==> config.mk <==
export PLATFORM = asap7
export DESIGN_NAME = shift_sequencer
export DESIGN_NICKNAME = d
export VERILOG_FILES = /design/src/rtl/shift_sequencer.sv
export SDC_FILE = /design/constraint.sdc
export NUM_CORES = 1
export LEC_CHECK = 0
export ABC_CLOCK_PERIOD_IN_PS = 400
export BUFFER_PORTS_ARGS = -buffer_cell BUFx2_ASAP7_75t_R
export CAP_MARGIN = 20
export CORE_MARGIN = 2
export CORE_UTILIZATION = 45
export CORNER = TC
export CTS_CLUSTER_DIAMETER = 5
export DETAILED_ROUTE_END_ITERATION = 16
export GPL_ROUTABILITY_DRIVEN = 0
export PLACE_DENSITY = 0.67
export REMOVE_ABC_BUFFERS = 1
export SETUP_SLACK_MARGIN = 10.0
export SYNTH_ARGS = -nofsm -noshare
export SYNTH_HDL_FRONTEND = slang
export SYNTH_SLANG_ARGS = --single-unit
==> constraint.sdc <==
# times in ps, capacitances in fF
create_clock -name clk -period 400 [get_ports clk]
set_clock_uncertainty 10 [all_clocks]
set_input_delay 20 -clock clk [delete_from_list [all_inputs] [get_ports clk]]
set_output_delay 20 -clock clk [all_outputs]
set_load 1 [all_outputs]
==> src/rtl/shift_sequencer.sv <==
// Multi-cycle shift engine: steps a 16-bit one-bit shifter once per clock
// until the requested (clamped) count is exhausted, then pulses done with the result.
module shift_sequencer #(
  parameter int AMT_W     = 5,
  parameter int MAX_SHIFT = 16
) (
  input  logic             clk,
  input  logic             reset_n,
  input  logic             start,
  input  logic             abort,
  input  logic [15:0]      din,
  input  logic [1:0]       op,
  input  logic [AMT_W-1:0] amount,
  output logic             busy,
  output logic             done,
  output logic [15:0]      dout
);

  localparam int CNT_W = $clog2(MAX_SHIFT + 1);

  typedef enum logic [1:0] {
    S_IDLE  = 2'd0,
    S_SHIFT = 2'd1,
    S_DONE  = 2'd2
  } state_t;

  // Single-step shifter; ASR keeps bit 15 so repeated steps sign-fill.
  function automatic logic [15:0] f_shift1(input logic [15:0] a, input logic [1:0] o);
    logic [15:0] r;
    case (o)
      2'b01:   r = {a[14:0], 1'b0};
      2'b10:   r = {1'b0, a[15:1]};
      2'b11:   r = {a[15], a[15:1]};
      default: r = a;
    endcase
    return r;
  endfunction

  state_t           r_state;
  logic [15:0]      r_acc;
  logic [1:0]       r_op;
  logic [CNT_W-1:0] r_cnt;
  logic             r_busy;
  logic             r_done;
  logic [15:0]      r_dout;

  logic [CNT_W-1:0] w_cnt_init;
  logic [15:0]      w_acc_next;
  logic             w_skip;

  // Clamp the requested count and precompute the next accumulator value.
  always_comb begin
    w_cnt_init = CNT_W'(amount);
    if (32'(amount) > MAX_SHIFT) begin
      w_cnt_init = CNT_W'(MAX_SHIFT);
    end else begin
      w_cnt_init = CNT_W'(amount);
    end
    w_skip     = (w_cnt_init == {CNT_W{1'b0}}) || (op == 2'b00);
    w_acc_next = f_shift1(r_acc, r_op);
  end

  // Sequencer FSM with registered busy/done/dout.
  always_ff @(posedge clk) begin
    if (!reset_n) begin
      r_state <= S_IDLE;
      r_acc   <= 16'h0000;
      r_op    <= 2'b00;
      r_cnt   <= {CNT_W{1'b0}};
      r_busy  <= 1'b0;
      r_done  <= 1'b0;
      r_dout  <= 16'h0000;
    end else begin
      r_done <= 1'b0;
      case (r_state)
        S_IDLE: begin
          if (start) begin
            r_op   <= op;
            r_acc  <= din;
            r_cnt  <= w_cnt_init;
            r_busy <= 1'b1;
            if (w_skip) begin
              r_state <= S_DONE;
              r_done  <= 1'b1;
              r_dout  <= din;
            end else begin
              r_state <= S_SHIFT;
            end
          end
        end
        S_SHIFT: begin
          // Abort wins over stepping: accumulator and dout are left untouched.
          if (abort) begin
            r_state <= S_IDLE;
            r_busy  <= 1'b0;
          end else begin
            r_acc <= w_acc_next;
            r_cnt <= r_cnt - CNT_W'(1);
            if (r_cnt == CNT_W'(1)) begin
              r_state <= S_DONE;
              r_done  <= 1'b1;
              r_dout  <= w_acc_next;
            end
          end
        end
        S_DONE: begin
          r_state <= S_IDLE;
          r_busy  <= 1'b0;
        end
        default: begin
          r_state <= S_IDLE;
          r_busy  <= 1'b0;
        end
      endcase
    end
  end

  assign busy = r_busy;
  assign done = r_done;
  assign dout = r_dout;

endmodule

### After elaboration in Yosys (flattened, before gate mapping)

Index checks and enable logic that the tools add are counted.

| operators by class | value |
|---|---|
| $add $sub $neg | 1 |
| $lt $le $gt $ge | 1 |
| equality and inequality tests | 11 |
| multiplexer cells | 26 |
| reductions and logical operators | 10 |

Operator list:

| operator | number |
|---|---|
| $mux 16 | 6 |
| $pmux 16 s2 | 2 |
| $pmux 16 s3 | 1 |
| $mux 5 | 3 |
| $ne 2x2->1 const B | 5 |
| $pmux 5 s2 | 1 |
| $mux 2 | 4 |
| $mux 1 | 6 |
| $reduce_and 2->1 | 3 |
| $eq 5x1->1 const B | 1 |
| $gt 5x5->1 const B | 1 |
| $logic_not 5->1 | 1 |
| $reduce_and 5->1 | 1 |
| $sub 5x1->5 const B | 1 |
| $eq 2x1->1 const B | 2 |
| $eq 2x2->1 const B | 2 |
| $logic_not 2->1 | 2 |
| $pmux 1 s2 | 2 |
| $pmux 2 s2 | 1 |
| $ne 3x3->1 const B | 1 |
| $reduce_and 3->1 | 1 |
| $reduce_bool 2->1 | 1 |
| $logic_or 1x1->1 | 1 |

| word-level totals | value |
|---|---|
| register bits after elaboration | 43 |
| output and inout port bits | 18 |
| logic and storage cells | 56 |

### Logic depth before layout (Yosys ltp)

Gate-level depths: netlist (run 1).

| logic depth | value |
|---|---|
| depth after elaboration | 7 |
| mapped depth | 6 |
| gate-level depth less buffers | 4 |

### Worst setup path after synthesis (run 1)

OpenSTA, ideal clock, no wires.

| timing path | value |
|---|---|
| path type | flip-flop to flip-flop |
| from | register r_cnt[2] |
| to | register r_dout[10], in the netlist dout[10] |
| library setup time | 19.8 ps |
| data arrival time | 228.4 ps |
| slack | 141.9 ps |
| stages on the path, launching flop included | 7 |
| buffers on the path | 2 |
| clock period less this slack | 258.1 ps |
| path through | DFFHQNx1 > INVx1 > OR5x1 > BUFx6f > OAI21x1 > BUFx6f > AO31x2 |

| between the ends | value |
|---|---|
| word-level cells in the longest chain between the ends | 3 |

Ends and longest elaborated chain:

| what | line | source |
|---|---|---|
| from (decl) | 42 | `logic [CNT_W-1:0] r_cnt;` |
| from (signal assigned) | 69 | `r_cnt <= {CNT_W{1'b0}};` |
| from (signal assigned) | 80 | `r_cnt <= w_cnt_init;` |
| from (signal assigned) | 98 | `r_cnt <= r_cnt - CNT_W'(1);` |
| $eq 5x1->1 | 99 | `if (r_cnt == CNT_W'(1)) begin` |
| $ne 2x2->1 (no line) | n/a |  |
| $reduce_and 5->1 (no line) | n/a |  |
| to (signal assigned) | 85 | `r_dout <= din;` |
| to (signal assigned) | 102 | `r_dout <= w_acc_next;` |
| to (decl) | 45 | `logic [15:0] r_dout;` |

Every way passes these cells.
A chain may end at the register's enable or synchronous reset.

### Worst setup path after layout (run 1)

| timing path | value |
|---|---|
| from | register r_state[0] |
| to | register r_acc[12] |

| between the ends | value |
|---|---|
| word-level cells in the longest chain between the ends | 3 |
| elaborated cells between the ends (all ways) | 7 |

Ends and longest elaborated chain:

| what | line | source |
|---|---|---|
| from (decl) | 39 | `state_t r_state;` |
| from (signal assigned) | 66 | `r_state <= S_IDLE;` |
| from (signal assigned) | 83 | `r_state <= S_DONE;` |
| from (signal assigned) | 87 | `r_state <= S_SHIFT;` |
| $eq 2x1->1 or $logic_not 2->1 (tied branches) | 75 | `case (r_state)` |
| $ne 2x2->1 (no line) or $reduce_bool 2->1 (tied branches) | n/a |  |
| $reduce_and 3->1 (no line) | n/a |  |
| to (signal assigned) | 79 | `r_acc <= din;` |
| to (signal assigned) | 97 | `r_acc <= w_acc_next;` |
| to (decl) | 40 | `logic [15:0] r_acc;` |

Several ways; a longest one is shown, not always the timed one.

==> results.py, run 1 <==
metrics = {
    "setup_path": {
        "cp_max_fo": 12,
        "cp-start-kind": "flop",
        "cp.arrival_ps": 363,
        "crit_required_ps": 432,
        "worstSetupPathType": "reg -> reg",
        "endpoint_kind": "flop",
    },
    "power_and_ir_drop": {
        "finalPower_mw": 0.314,
        "swShare_pct": 30.8,
        "clkPwrFrac_pct": 22.1,
        "sequentialPowerShare_pct": 48.1,
        "power_density_nw_per_um2": 6640,
        "ir_drop_uv": 2150,
        "combPwrFrac_pct": 29.7,
        "switching_power_mw": 0.0966,
        "intPower_mw": 0.217,
        "p_leak_nw": 41.1,
    },
    "global_route": {
        "grt_pass1_wl_um": 1440,
        "grt_usage_pct": 5.67,
        "grt-ovfl-total": 0,
        "grt_pass1_vias": 2939,
        "grt_max_degree": 59,
    },
    "cts": {
        "ctsLongestPathBuffers": 2,
        "cts_buffers": 5,
        "cts_tree": "built",
        "clk_pin_slew_worst_paths_ps": 40,
        "h-tree-depth": 2,
        "cts_sinks": 43,
        "clockRootBuffer": "BUFx2",
        "clock_latency_ps": 55,
        "cts_resized": 0,
        "cts_hold_buffers": 7,
        "cts_setup_buffers": 0,
    },
    "yosys": {
        "yosysSeqAreaShare_pct": 29.6,
        "yosysWarnings": 1,
        "syn_avg_cell_area_um2": 0.128,
        "synth-main-ff-cell": "DFFHQNx1",
        "synth.top_cell.area_share_pct": 29.6,
        "syn_inst": 331,
        "ys_ff_latch": 43,
        "synth.cell_area_um2": 42.3,
        "synth_common_cells": "48 x OA211x2, 43 x DFFHQNx1, 40 x INVx1",
        "synth_most_common_cell": "OA211x2",
        "yosys.area.top_type": "DFFHQNx1",
        "synth-async-reset-ratio_pct": 0,
        "ys_top_cells_by_area": "DFFHQNx1 30%, OA211x2 13%, AND2x2 6.8%, AO21x1 5.0%, AO31x2 5.0%",
        "ys_types": 32,
    },
    "die": {
        "die_x_um": 13.7,
        "fp.dieH_um": 13.7,
        "pin_count": 45,
        "die_area_um2": 188,
        "start_util_pct": 46.6,
        "core_um2": 90.8,
        "rows": 35,
    },
    "sta": {
        "finalSetupViolations": 0,
        "max_freq_ghz": 3.03,
        "min_period_over_period_pct": 82.6,
        "tns_ps": 0,
        "max_slew_margin_pct": 36.5,
        "worstMarginPinSlew_ps": 203,
        "fin_crit_ps": 331,
        "rsz0062_at_grt": "false",
        "final_max_slew_viol_count": 0,
        "hold_violations": 0,
    },
    "final_layout": {
        "instances_no_fill": 443,
        "antenna_cells": 0,
        "final_util_pct": 52.0,
        "area_growth_syn_to_layout_pct": 11.5,
        "fin_nets": 399,
        "multi_input_area_um2": 25.4,
        "seq_area_um2": 12.5,
        "drive_above_1_share_pct": 54.2,
        "fill_cells": 495,
    },
    "route": {
        "drt-total-wl_um": 906,
        "vias": 3101,
        "remaining_drc_errors": 0,
        "first_pass_iters": 6,
        "first_iter_violations": 89,
        "routed_via_density": 7.00,
        "wl_per_cell_um": 2.05,
        "postRouteAntennaNets": 0,
    },
    "place": {
        "place_inst": 427,
        "hpwl_um": 641,
        "io_buffers": 44,
    },
    "outcome": {
        "status": "finished clean",
    },
    "flow_run": {
        "cap_violations": 0,
    },
    "hold_path": {
        "hp-class": "in -> reg",
    },
}
## cells by family (layout without fill, tap and decap cells)
kind of cell,after synthesis,after routing,share of synthesized area [%]
buffers and inverters,69,111,10.4
AOI/OAI and AO/OA,138,138,42.4
and+or+nand+nor,79,79,16.8
xor gates and xnor gates,2,2,0.758
DFF,43,43,29.6
## path summary, 6_finish.rpt
| kind | start | to | slack (ps) | cells after the start |
|---|---|---|---|---|
| min reg2reg | r_cnt[4] | r_cnt[4] | 66 | 2 |
| max | r_state[0] | r_acc[12] | 69 | 4 |
| max reg2reg | r_state[0] | r_acc[12] | 69 | 4 |
| min | amount[4] | r_cnt[0] | 3 | 4 |
## final cells by class
type	count	share of cell area, %
Multi-Input combinational cell	219	53.8
Sequential cell	43	26.6
Inverter	42	3.99
Timing Repair Buffer	61	9.82
Clock buffer	8	1.51
Tap cell	70	4.32
## per-layer routing
metal	track usage, %	vias to the layer above	wire length, um
M2	12.7	1641	366
M6	0	0	0
M5	1.08	0	21
M3	11.7	174	443
M1	-	1258	-
M4	1.92	28	75
M7	0	-	0
## state kept, by name (all words and copies together) (netlist names)
| signal | count |
|---|---|
| r_acc | 16 |
| r_cnt | 5 |
| r_state | 2 |
| done | 1 |
| busy | 1 |
| r_op | 2 |
| dout | 16 |
## cell usage in the layout, fill, tap and decap left out, types with 3 or more instances in the layout
cell type / Yosys / routed
NOR2x1: 16 / 16
OA21x2: 16 / 16
AND3x1: 8 / 8
OA211x2: 48 / 48
AO21x1: 24 / 24
AO221x1: 5 / 5
AND4x1: 4 / 4
AO22x1: 7 / 7
OR2x2: 3 / 3
AND2x2: 33 / 33
AOI21x1: 5 / 5
OA31x2: 6 / 6
NAND2x1: 10 / 10
AO211x2: 7 / 7
AO21x2: 6 / 6
DFFHQNx1: 43 / 43
AO31x2: 9 / 9
BUFx3: 5 / 8
INVx1: 40 / 40
BUFx2: 17 / 59
## metrics by stage
| stage | area, um^2 | hold slack, ps | setup slack, ps |
|---|---|---|---|
| after floorplan | 39.8 | 12.6 | 35.5 |
| after global placement | 45.9 | 48.3 | 84.2 |
| after detailed placement | 45.9 | 47.9 | 77.5 |
| after CTS | 47.1 | 1.06 | 74.6 |
| after global routing | 47.2 | 0.349 | 62.2 |
| final | 47.2 | 3.27 | 69.4 |
## critical path: stages, from the launching register on
cell      delay [ps]
DFFHQNx1          89
INVx1             61
NAND2x1           75
OA31x2            54
OA211x2           26
## power groups by stage
stage	clock, mW	sequential (mW)	combinational [mW]
final	0.0694	0.151	0.0932
after global routing	0.0754	0.152	0.0980
after CTS	0.0701	0.151	0.0934
after detailed placement	0	0.157	0.0921
after global placement	0	0.157	0.0913
after floorplan	0	0.158	0.0680
No activity file was read; power rests on OpenSTA's default activity.
==> run 2: changes to the inputs <==
- ABC_AREA: unset -> 1
- ABC_CLOCK_PERIOD_IN_PS: 400 -> 330
- clock period: 400 -> 330 ps (I/O delays scaled with it)
==> run 2 against run 1 <==
  * First-iteration DRC count is 48% lower
  * Hold slack worse by 0.33 ps
  * Setup slack got worse by 31 ps
  * Sequential share of layout area decreased by 0.56 points
  * Utilization is 3.6 points higher
  * Critical path type unchanged
  * Critical endpoint is now dout[3]
==> results.py, run 2 <==
metrics = {
    "global_route": {
        "grt-ovfl-total": 0,
        "grt_usage_pct": 5.69,
        "grt_pass1_wl_um": 1370,
        "grt_pass1_vias": 2951,
        "grt_max_degree": 23,
    },
    "setup_path": {
        "reg2reg_from": "r_state[1]",
        "reg2reg_setup_slack_ps": 38,
        "cp-start-kind": "flop",
        "cp.arrival_ps": 323,
        "rr_worst_depth": 7,
        "r2r-end": "dout[3]",
        "crit_required_ps": 361,
        "cp_max_fo": 21,
        "endpoint_kind": "flop",
        "worstSetupPathType": "reg -> reg",
    },
    "place": {
        "hpwl_um": 604,
        "io_buffers": 44,
    },
    "final_layout": {
        "antenna_cells": 0,
        "drive_above_1_share_pct": 36.9,
        "fin_nets": 427,
        "final_common_cell": "BUFx2",
        "final_cell_mix": "80 x BUFx2, 67 x AOI21x1, 43 x INVx1, 43 x OA21x2, 43 x DFFHQNx1",
        "final_util_pct": 55.6,
        "fill_cells": 494,
        "area_growth_syn_to_layout_pct": 17.6,
    },
    "yosys": {
        "ys_types": 25,
        "ys_ff_latch": 43,
        "syn_avg_cell_area_um2": 0.124,
        "syn_inst": 331,
        "synth_most_common_cell": "AOI21x1",
        "yosysWarnings": 1,
        "synth-main-ff-cell": "DFFHQNx1",
        "synth-async-reset-ratio_pct": 0,
        "synth.cell_area_um2": 41.0,
        "synth_common_cells": "67 x AOI21x1, 43 x DFFHQNx1, 43 x INVx1, 43 x OA21x2, 39 x NOR2x1",
        "yosys.area.top_type": "DFFHQNx1",
        "ys_top_cells_by_area": "DFFHQNx1 31%, AOI21x1 19%, OA21x2 11%, NOR2x1 8.3%, NAND3x1 6.6%",
        "yosysSeqAreaShare_pct": 30.6,
        "synth.top_cell.area_share_pct": 30.6,
    },
    "flow_run": {
        "cap_violations": 0,
    },
    "cts": {
        "cts_sinks": 43,
        "cts_buffers": 5,
        "clk_pin_slew_worst_paths_ps": 39,
        "h-tree-depth": 2,
        "ctsLongestPathBuffers": 2,
        "cts_tree": "built",
        "cts_setup_buffers": 0,
        "clockRootBuffer": "BUFx2",
        "clock_latency_ps": 55,
    },
    "sta": {
        "rsz0062_at_grt": "false",
        "max_slew_margin_pct": 59.3,
        "tns_ps": 0,
        "max_freq_ghz": 3.43,
        "final_max_slew_viol_count": 0,
        "min_period_over_period_pct": 88.4,
        "worstMarginPinSlew_ps": 130,
        "finalSetupViolations": 0,
        "fin_crit_ps": 292,
        "hold_violations": 0,
    },
    "hold_path": {
        "min_path_cells": 4,
        "min_from": "op[1]",
        "hp-class": "in -> reg",
        "hold_end": "r_op[1]",
    },
    "route": {
        "remaining_drc_errors": 0,
        "routed_via_density": 6.21,
        "first_pass_iters": 3,
        "drt-total-wl_um": 833,
        "first_iter_violations": 46,
        "vias": 2913,
        "postRouteAntennaNets": 0,
        "wl_per_cell_um": 1.78,
    },
    "die": {
        "fp.dieH_um": 13.5,
        "start_util_pct": 47.3,
        "rows": 34,
        "core_um2": 86.8,
        "pin_count": 45,
        "die_area_um2": 183,
        "die_x_um": 13.5,
    },
    "outcome": {
        "status": "finished clean",
    },
    "power_and_ir_drop": {
        "ir_drop_uv": 2770,
        "finalPower_mw": 0.475,
        "power_density_nw_per_um2": 9850,
        "p_leak_nw": 38.5,
    },
}
run 2: cell count changes after synthesis, moves of 6 or more:
cell / previous run / this run
OA31x2: 6 / 0
AOI21x1: 5 / 67
AO21x2: 6 / 0
AO22x1: 7 / 0
OA211x2: 48 / 0
OA21x2: 16 / 43
AO21x1: 24 / 9
AO211x2: 7 / 0
AND2x2: 33 / 3
OAI21x1: 2 / 19
NOR2x1: 16 / 39
NAND3x1: 1 / 17
AO31x2: 9 / 0
run 2: timing repair:
action                                  CTS  global route
hold buffers                             30             0
hold endpoints to repair                 40             0
resized for setup                         0             0
endpoints found under the setup margin    0             0
run 2: logic make-up after synthesis:
family	synth area share [%]
AO/OA/AOI/OAI	37.6
AND/OR/NAND/NOR	22.5
buffers and inverters	8.96
flip-flops	30.6
XOR/XNOR	0.391
run 2: metrics by stage:
step / cells / hold slack [ps] / setup WS, ps / cell area, um^2
6_report: 469 / 2.94 / 38.2 / 48.2
5_1_grt: 469 / 0.948 / 23.4 / 48.2
4_1_cts: 469 / 2.12 / 36.4 / 48.2
3_5_place_dp: 431 / 36.7 / 40.1 / 45.4
3_3_place_gp: 431 / 36.5 / 44.5 / 45.4
2_1_floorplan: 311 / 9.06 / -39.6 / 39.4
run 2: layer usage:
layer	global-route usage, %	routed length, um	share of wire (%)
M3	11.9	414	50
M6	0	0	0
M2	12.5	336	40
M5	1.25	20	2.4
M4	1.81	62	7.4
M7	0	0	0
run 2: report_power, final:
group / internal, mW / switching (mW)
clock network: 0.0294 / 0.0503
registers: 0.183 / 0.0137
logic: 0.0756 / 0.123
total: 0.288 / 0.187
run 2: how the worst max path moves through the flow:
| stage | start | to | slack [ps] | depth (start not counted) |
|---|---|---|---|---|
| 6_report | r_state[1] | dout[3] | 38 | 7 |
| 5_1_grt | r_state[1] | dout[6] | 23 | 7 |
| 3_5_place_dp | r_state[1] | dout[6] | 40 | 7 |
| 3_3_place_gp | r_state[1] | dout[15] | 44 | 7 |
| 2_1_floorplan | r_state[1] | dout[0] | -40 | 7 |
| 4_1_cts | r_state[1] | dout[6] | 36 | 7 |
run 2: worst max-delay path, stage by stage (launching register included):
cell and delay, ps:
DFFHQNx1 76, INVx1 17, NOR2x1 19, BUFx6f 36, OAI21x1 22, NAND2x2 57, OAI21x1 21, AOI21x1 14
run 2: area by class of cell:
type                            instances  area (um^2)  area share, %
Timing Repair Buffer                   82         6.21           12.9
Inverter                               45         2.01           4.17
Sequential cell                        43         12.5           26.0
Tap cell                               68         1.98           4.11
Multi-Input combinational cell        223         24.8           51.4
Clock buffer                            8        0.671           1.39
==> run 3: changes to the inputs <==
- ABC_AREA: 1 -> unset
==> run 3 against run 2 <==
  * First-iteration DRC count is 110% higher
  * Largest power group is now registers
  * Design area is 0.15% lower
  * Sequential power is 8% lower
  * Sequential share of layout area hardly changed
  * Via count is 8.2% higher
==> results.py, run 3 (same netlist as run 1, synthesis figures left out) <==
metrics = {
    "flow_run": {
        "cap_violations": 0,
    },
    "setup_path": {
        "reg2reg_from": "r_state[1]",
        "cp-startpoint": "r_state[1]",
        "critPathCapture": "r_acc[9]",
        "cp_top_family": "compound AO/OA/AOI/OAI gates",
        "cp.arrival_ps": 322,
        "crit_required_ps": 364,
        "r2r-end": "r_acc[9]",
        "worst-path-stages": 4,
        "worstSetupPathType": "reg -> reg",
        "cp-start-kind": "flop",
        "rr_worst_depth": 4,
        "cp_max_fo": 17,
        "endpoint_kind": "flop",
        "cpPeakStageDelay_ps": 76,
        "reg2reg_setup_slack_ps": 42,
        "cp_num_buf_inv": 1,
        "path_cells": "BUFx3 -> NAND2x1 -> OA31x2 -> OA211x2",
        "slowest_stage": "DFFHQNx1",
    },
    "cts": {
        "ctsLongestPathBuffers": 2,
        "clockRootBuffer": "BUFx2",
        "cts_sinks": 43,
        "clock_latency_ps": 58,
        "cts_buffers": 5,
        "cts_tree": "built",
        "clk_pin_slew_worst_paths_ps": 46,
        "h-tree-depth": 2,
    },
    "sta": {
        "finalSetupViolations": 0,
        "max_slew_margin_pct": 50.4,
        "worstMarginPinSlew_ps": 159,
        "fin_crit_ps": 288,
        "max_freq_ghz": 3.47,
        "min_period_over_period_pct": 87.3,
        "final_max_slew_viol_count": 0,
        "hold_violations": 0,
        "fin_ws_ps": 41.9,
        "rsz0062_at_grt": "false",
    },
    "die": {
        "rows": 35,
        "die_area_um2": 188,
        "core_um2": 90.8,
        "die_x_um": 13.7,
        "fp.dieH_um": 13.7,
        "start_util_pct": 46.6,
        "pin_count": 45,
    },
    "final_layout": {
        "antenna_cells": 0,
        "area_growth_syn_to_layout_pct": 13.7,
        "final_util_pct": 53.0,
        "seq_area_um2": 12.5,
        "fin_nets": 407,
        "final_cell_mix": "62 x BUFx2, 48 x OA211x2, 43 x DFFHQNx1, 40 x INVx1, 33 x AND2x2",
        "fill_cells": 483,
        "multi_input_area_um2": 25.4,
        "instances_no_fill": 451,
        "final_common_cell": "BUFx2",
        "drive_above_1_share_pct": 55.1,
    },
    "route": {
        "dr_wl_m3_um": 439,
        "postRouteAntennaNets": 0,
        "vias": 3152,
        "routed-wl-m4_um": 68,
        "drt-total-wl_um": 909,
        "wl_per_cell_um": 2.02,
        "remaining_drc_errors": 0,
        "drt-m2-wl_um": 377,
        "routed_via_density": 6.99,
        "first_pass_iters": 4,
        "first_iter_violations": 95,
    },
    "power_and_ir_drop": {
        "power_density_nw_per_um2": 8570,
        "ir_drop_uv": 3290,
        "finalPower_mw": 0.412,
        "p_leak_nw": 42.5,
    },
    "outcome": {
        "status": "finished clean",
    },
    "place": {
        "post-place-ws_ps": 47.8,
        "place_inst": 431,
        "hpwl_um": 640,
        "io_buffers": 44,
    },
    "hold_path": {
        "min_path_cells": 5,
        "hp-class": "in -> reg",
    },
    "global_route": {
        "grt_pass1_vias": 2888,
        "grt-ovfl-total": 0,
        "grt_pass1_wl_um": 1430,
        "grt_usage_pct": 5.70,
        "grt_max_degree": 45,
    },
}
## run 3: changes by cell type in the layout (fill, tap and decap cells not counted), moves of 9 or more
cell and change:
AOI21x1 -62, OA211x2 +48, AND2x2 +30, NOR2x1 -23, OA21x2 -27, BUFx2 -18, NAND3x1 -16, AO31x2 +9
OAI21x1 -17, AO21x1 +15
## run 3: worst min-delay path by stage
stage | startpoint | slack [ps] | end
finish | din[4] | 0.4 | r_acc[4]
global route | din[11] | 0.7 | dout[11]
CTS | din[4] | 0.6 | r_acc[4]
detailed placement | op[1] | 44 | r_op[1]
global placement | op[1] | 45 | r_op[1]
floorplan | reset_n | 9 | r_state[0]
## run 3: metrics by stage
step	hold WS, ps	setup TNS [ps]	area (um^2)
global route	0.702	0	48.1
detailed placement	44.4	0	46.2
global placement	44.6	0	46.2
finish	0.439	0	48.1
floorplan	9.07	-784	39.8
CTS	0.564	0	48.1
## run 3: worst register-to-register path, delay by kind of cell, from the launching register on
kind / cells / stage delay (ps)
and+or+nand+nor: 1 / 66
DFF: 1 / 76
AOI/OAI and AO/OA: 2 / 81
buffers and inverters: 1 / 44
## run 3: final cells by class
cell class              instances  area share, %
repair buffers                 69           10.8
flip-flops and latches         43           26.0
clock buffers                   8           2.24
well taps                      70           4.24
multi-input cells             219           52.7
inverters                      42           3.91
## run 3: power by group
part	switching (mW)	internal (mW)	total, mW
Clock	0.0535	0.0610	0.115
Combinational	0.0555	0.0606	0.116
Sequential	0.0119	0.170	0.182
Total	0.121	0.291	0.412
## run 3: layer usage
layer | up-vias | part of all wire [%] | track usage, %
M3 | 149 | 48 | 11.1
M6 | 0 | 0 | 0
M4 | 30 | 7.5 | 1.94
M5 | 0 | 2.6 | 1.50
M7 | - | 0 | 0
M1 | 1274 | - | -
M2 | 1699 | 41 | 13.1
## run 3: what timing repair did
item / CTS / global route
endpoints found under the hold margin: 7 / 0
hold buffers: 12 / 0
setup buffers: 0 / 0
resized for setup: 0 / 0
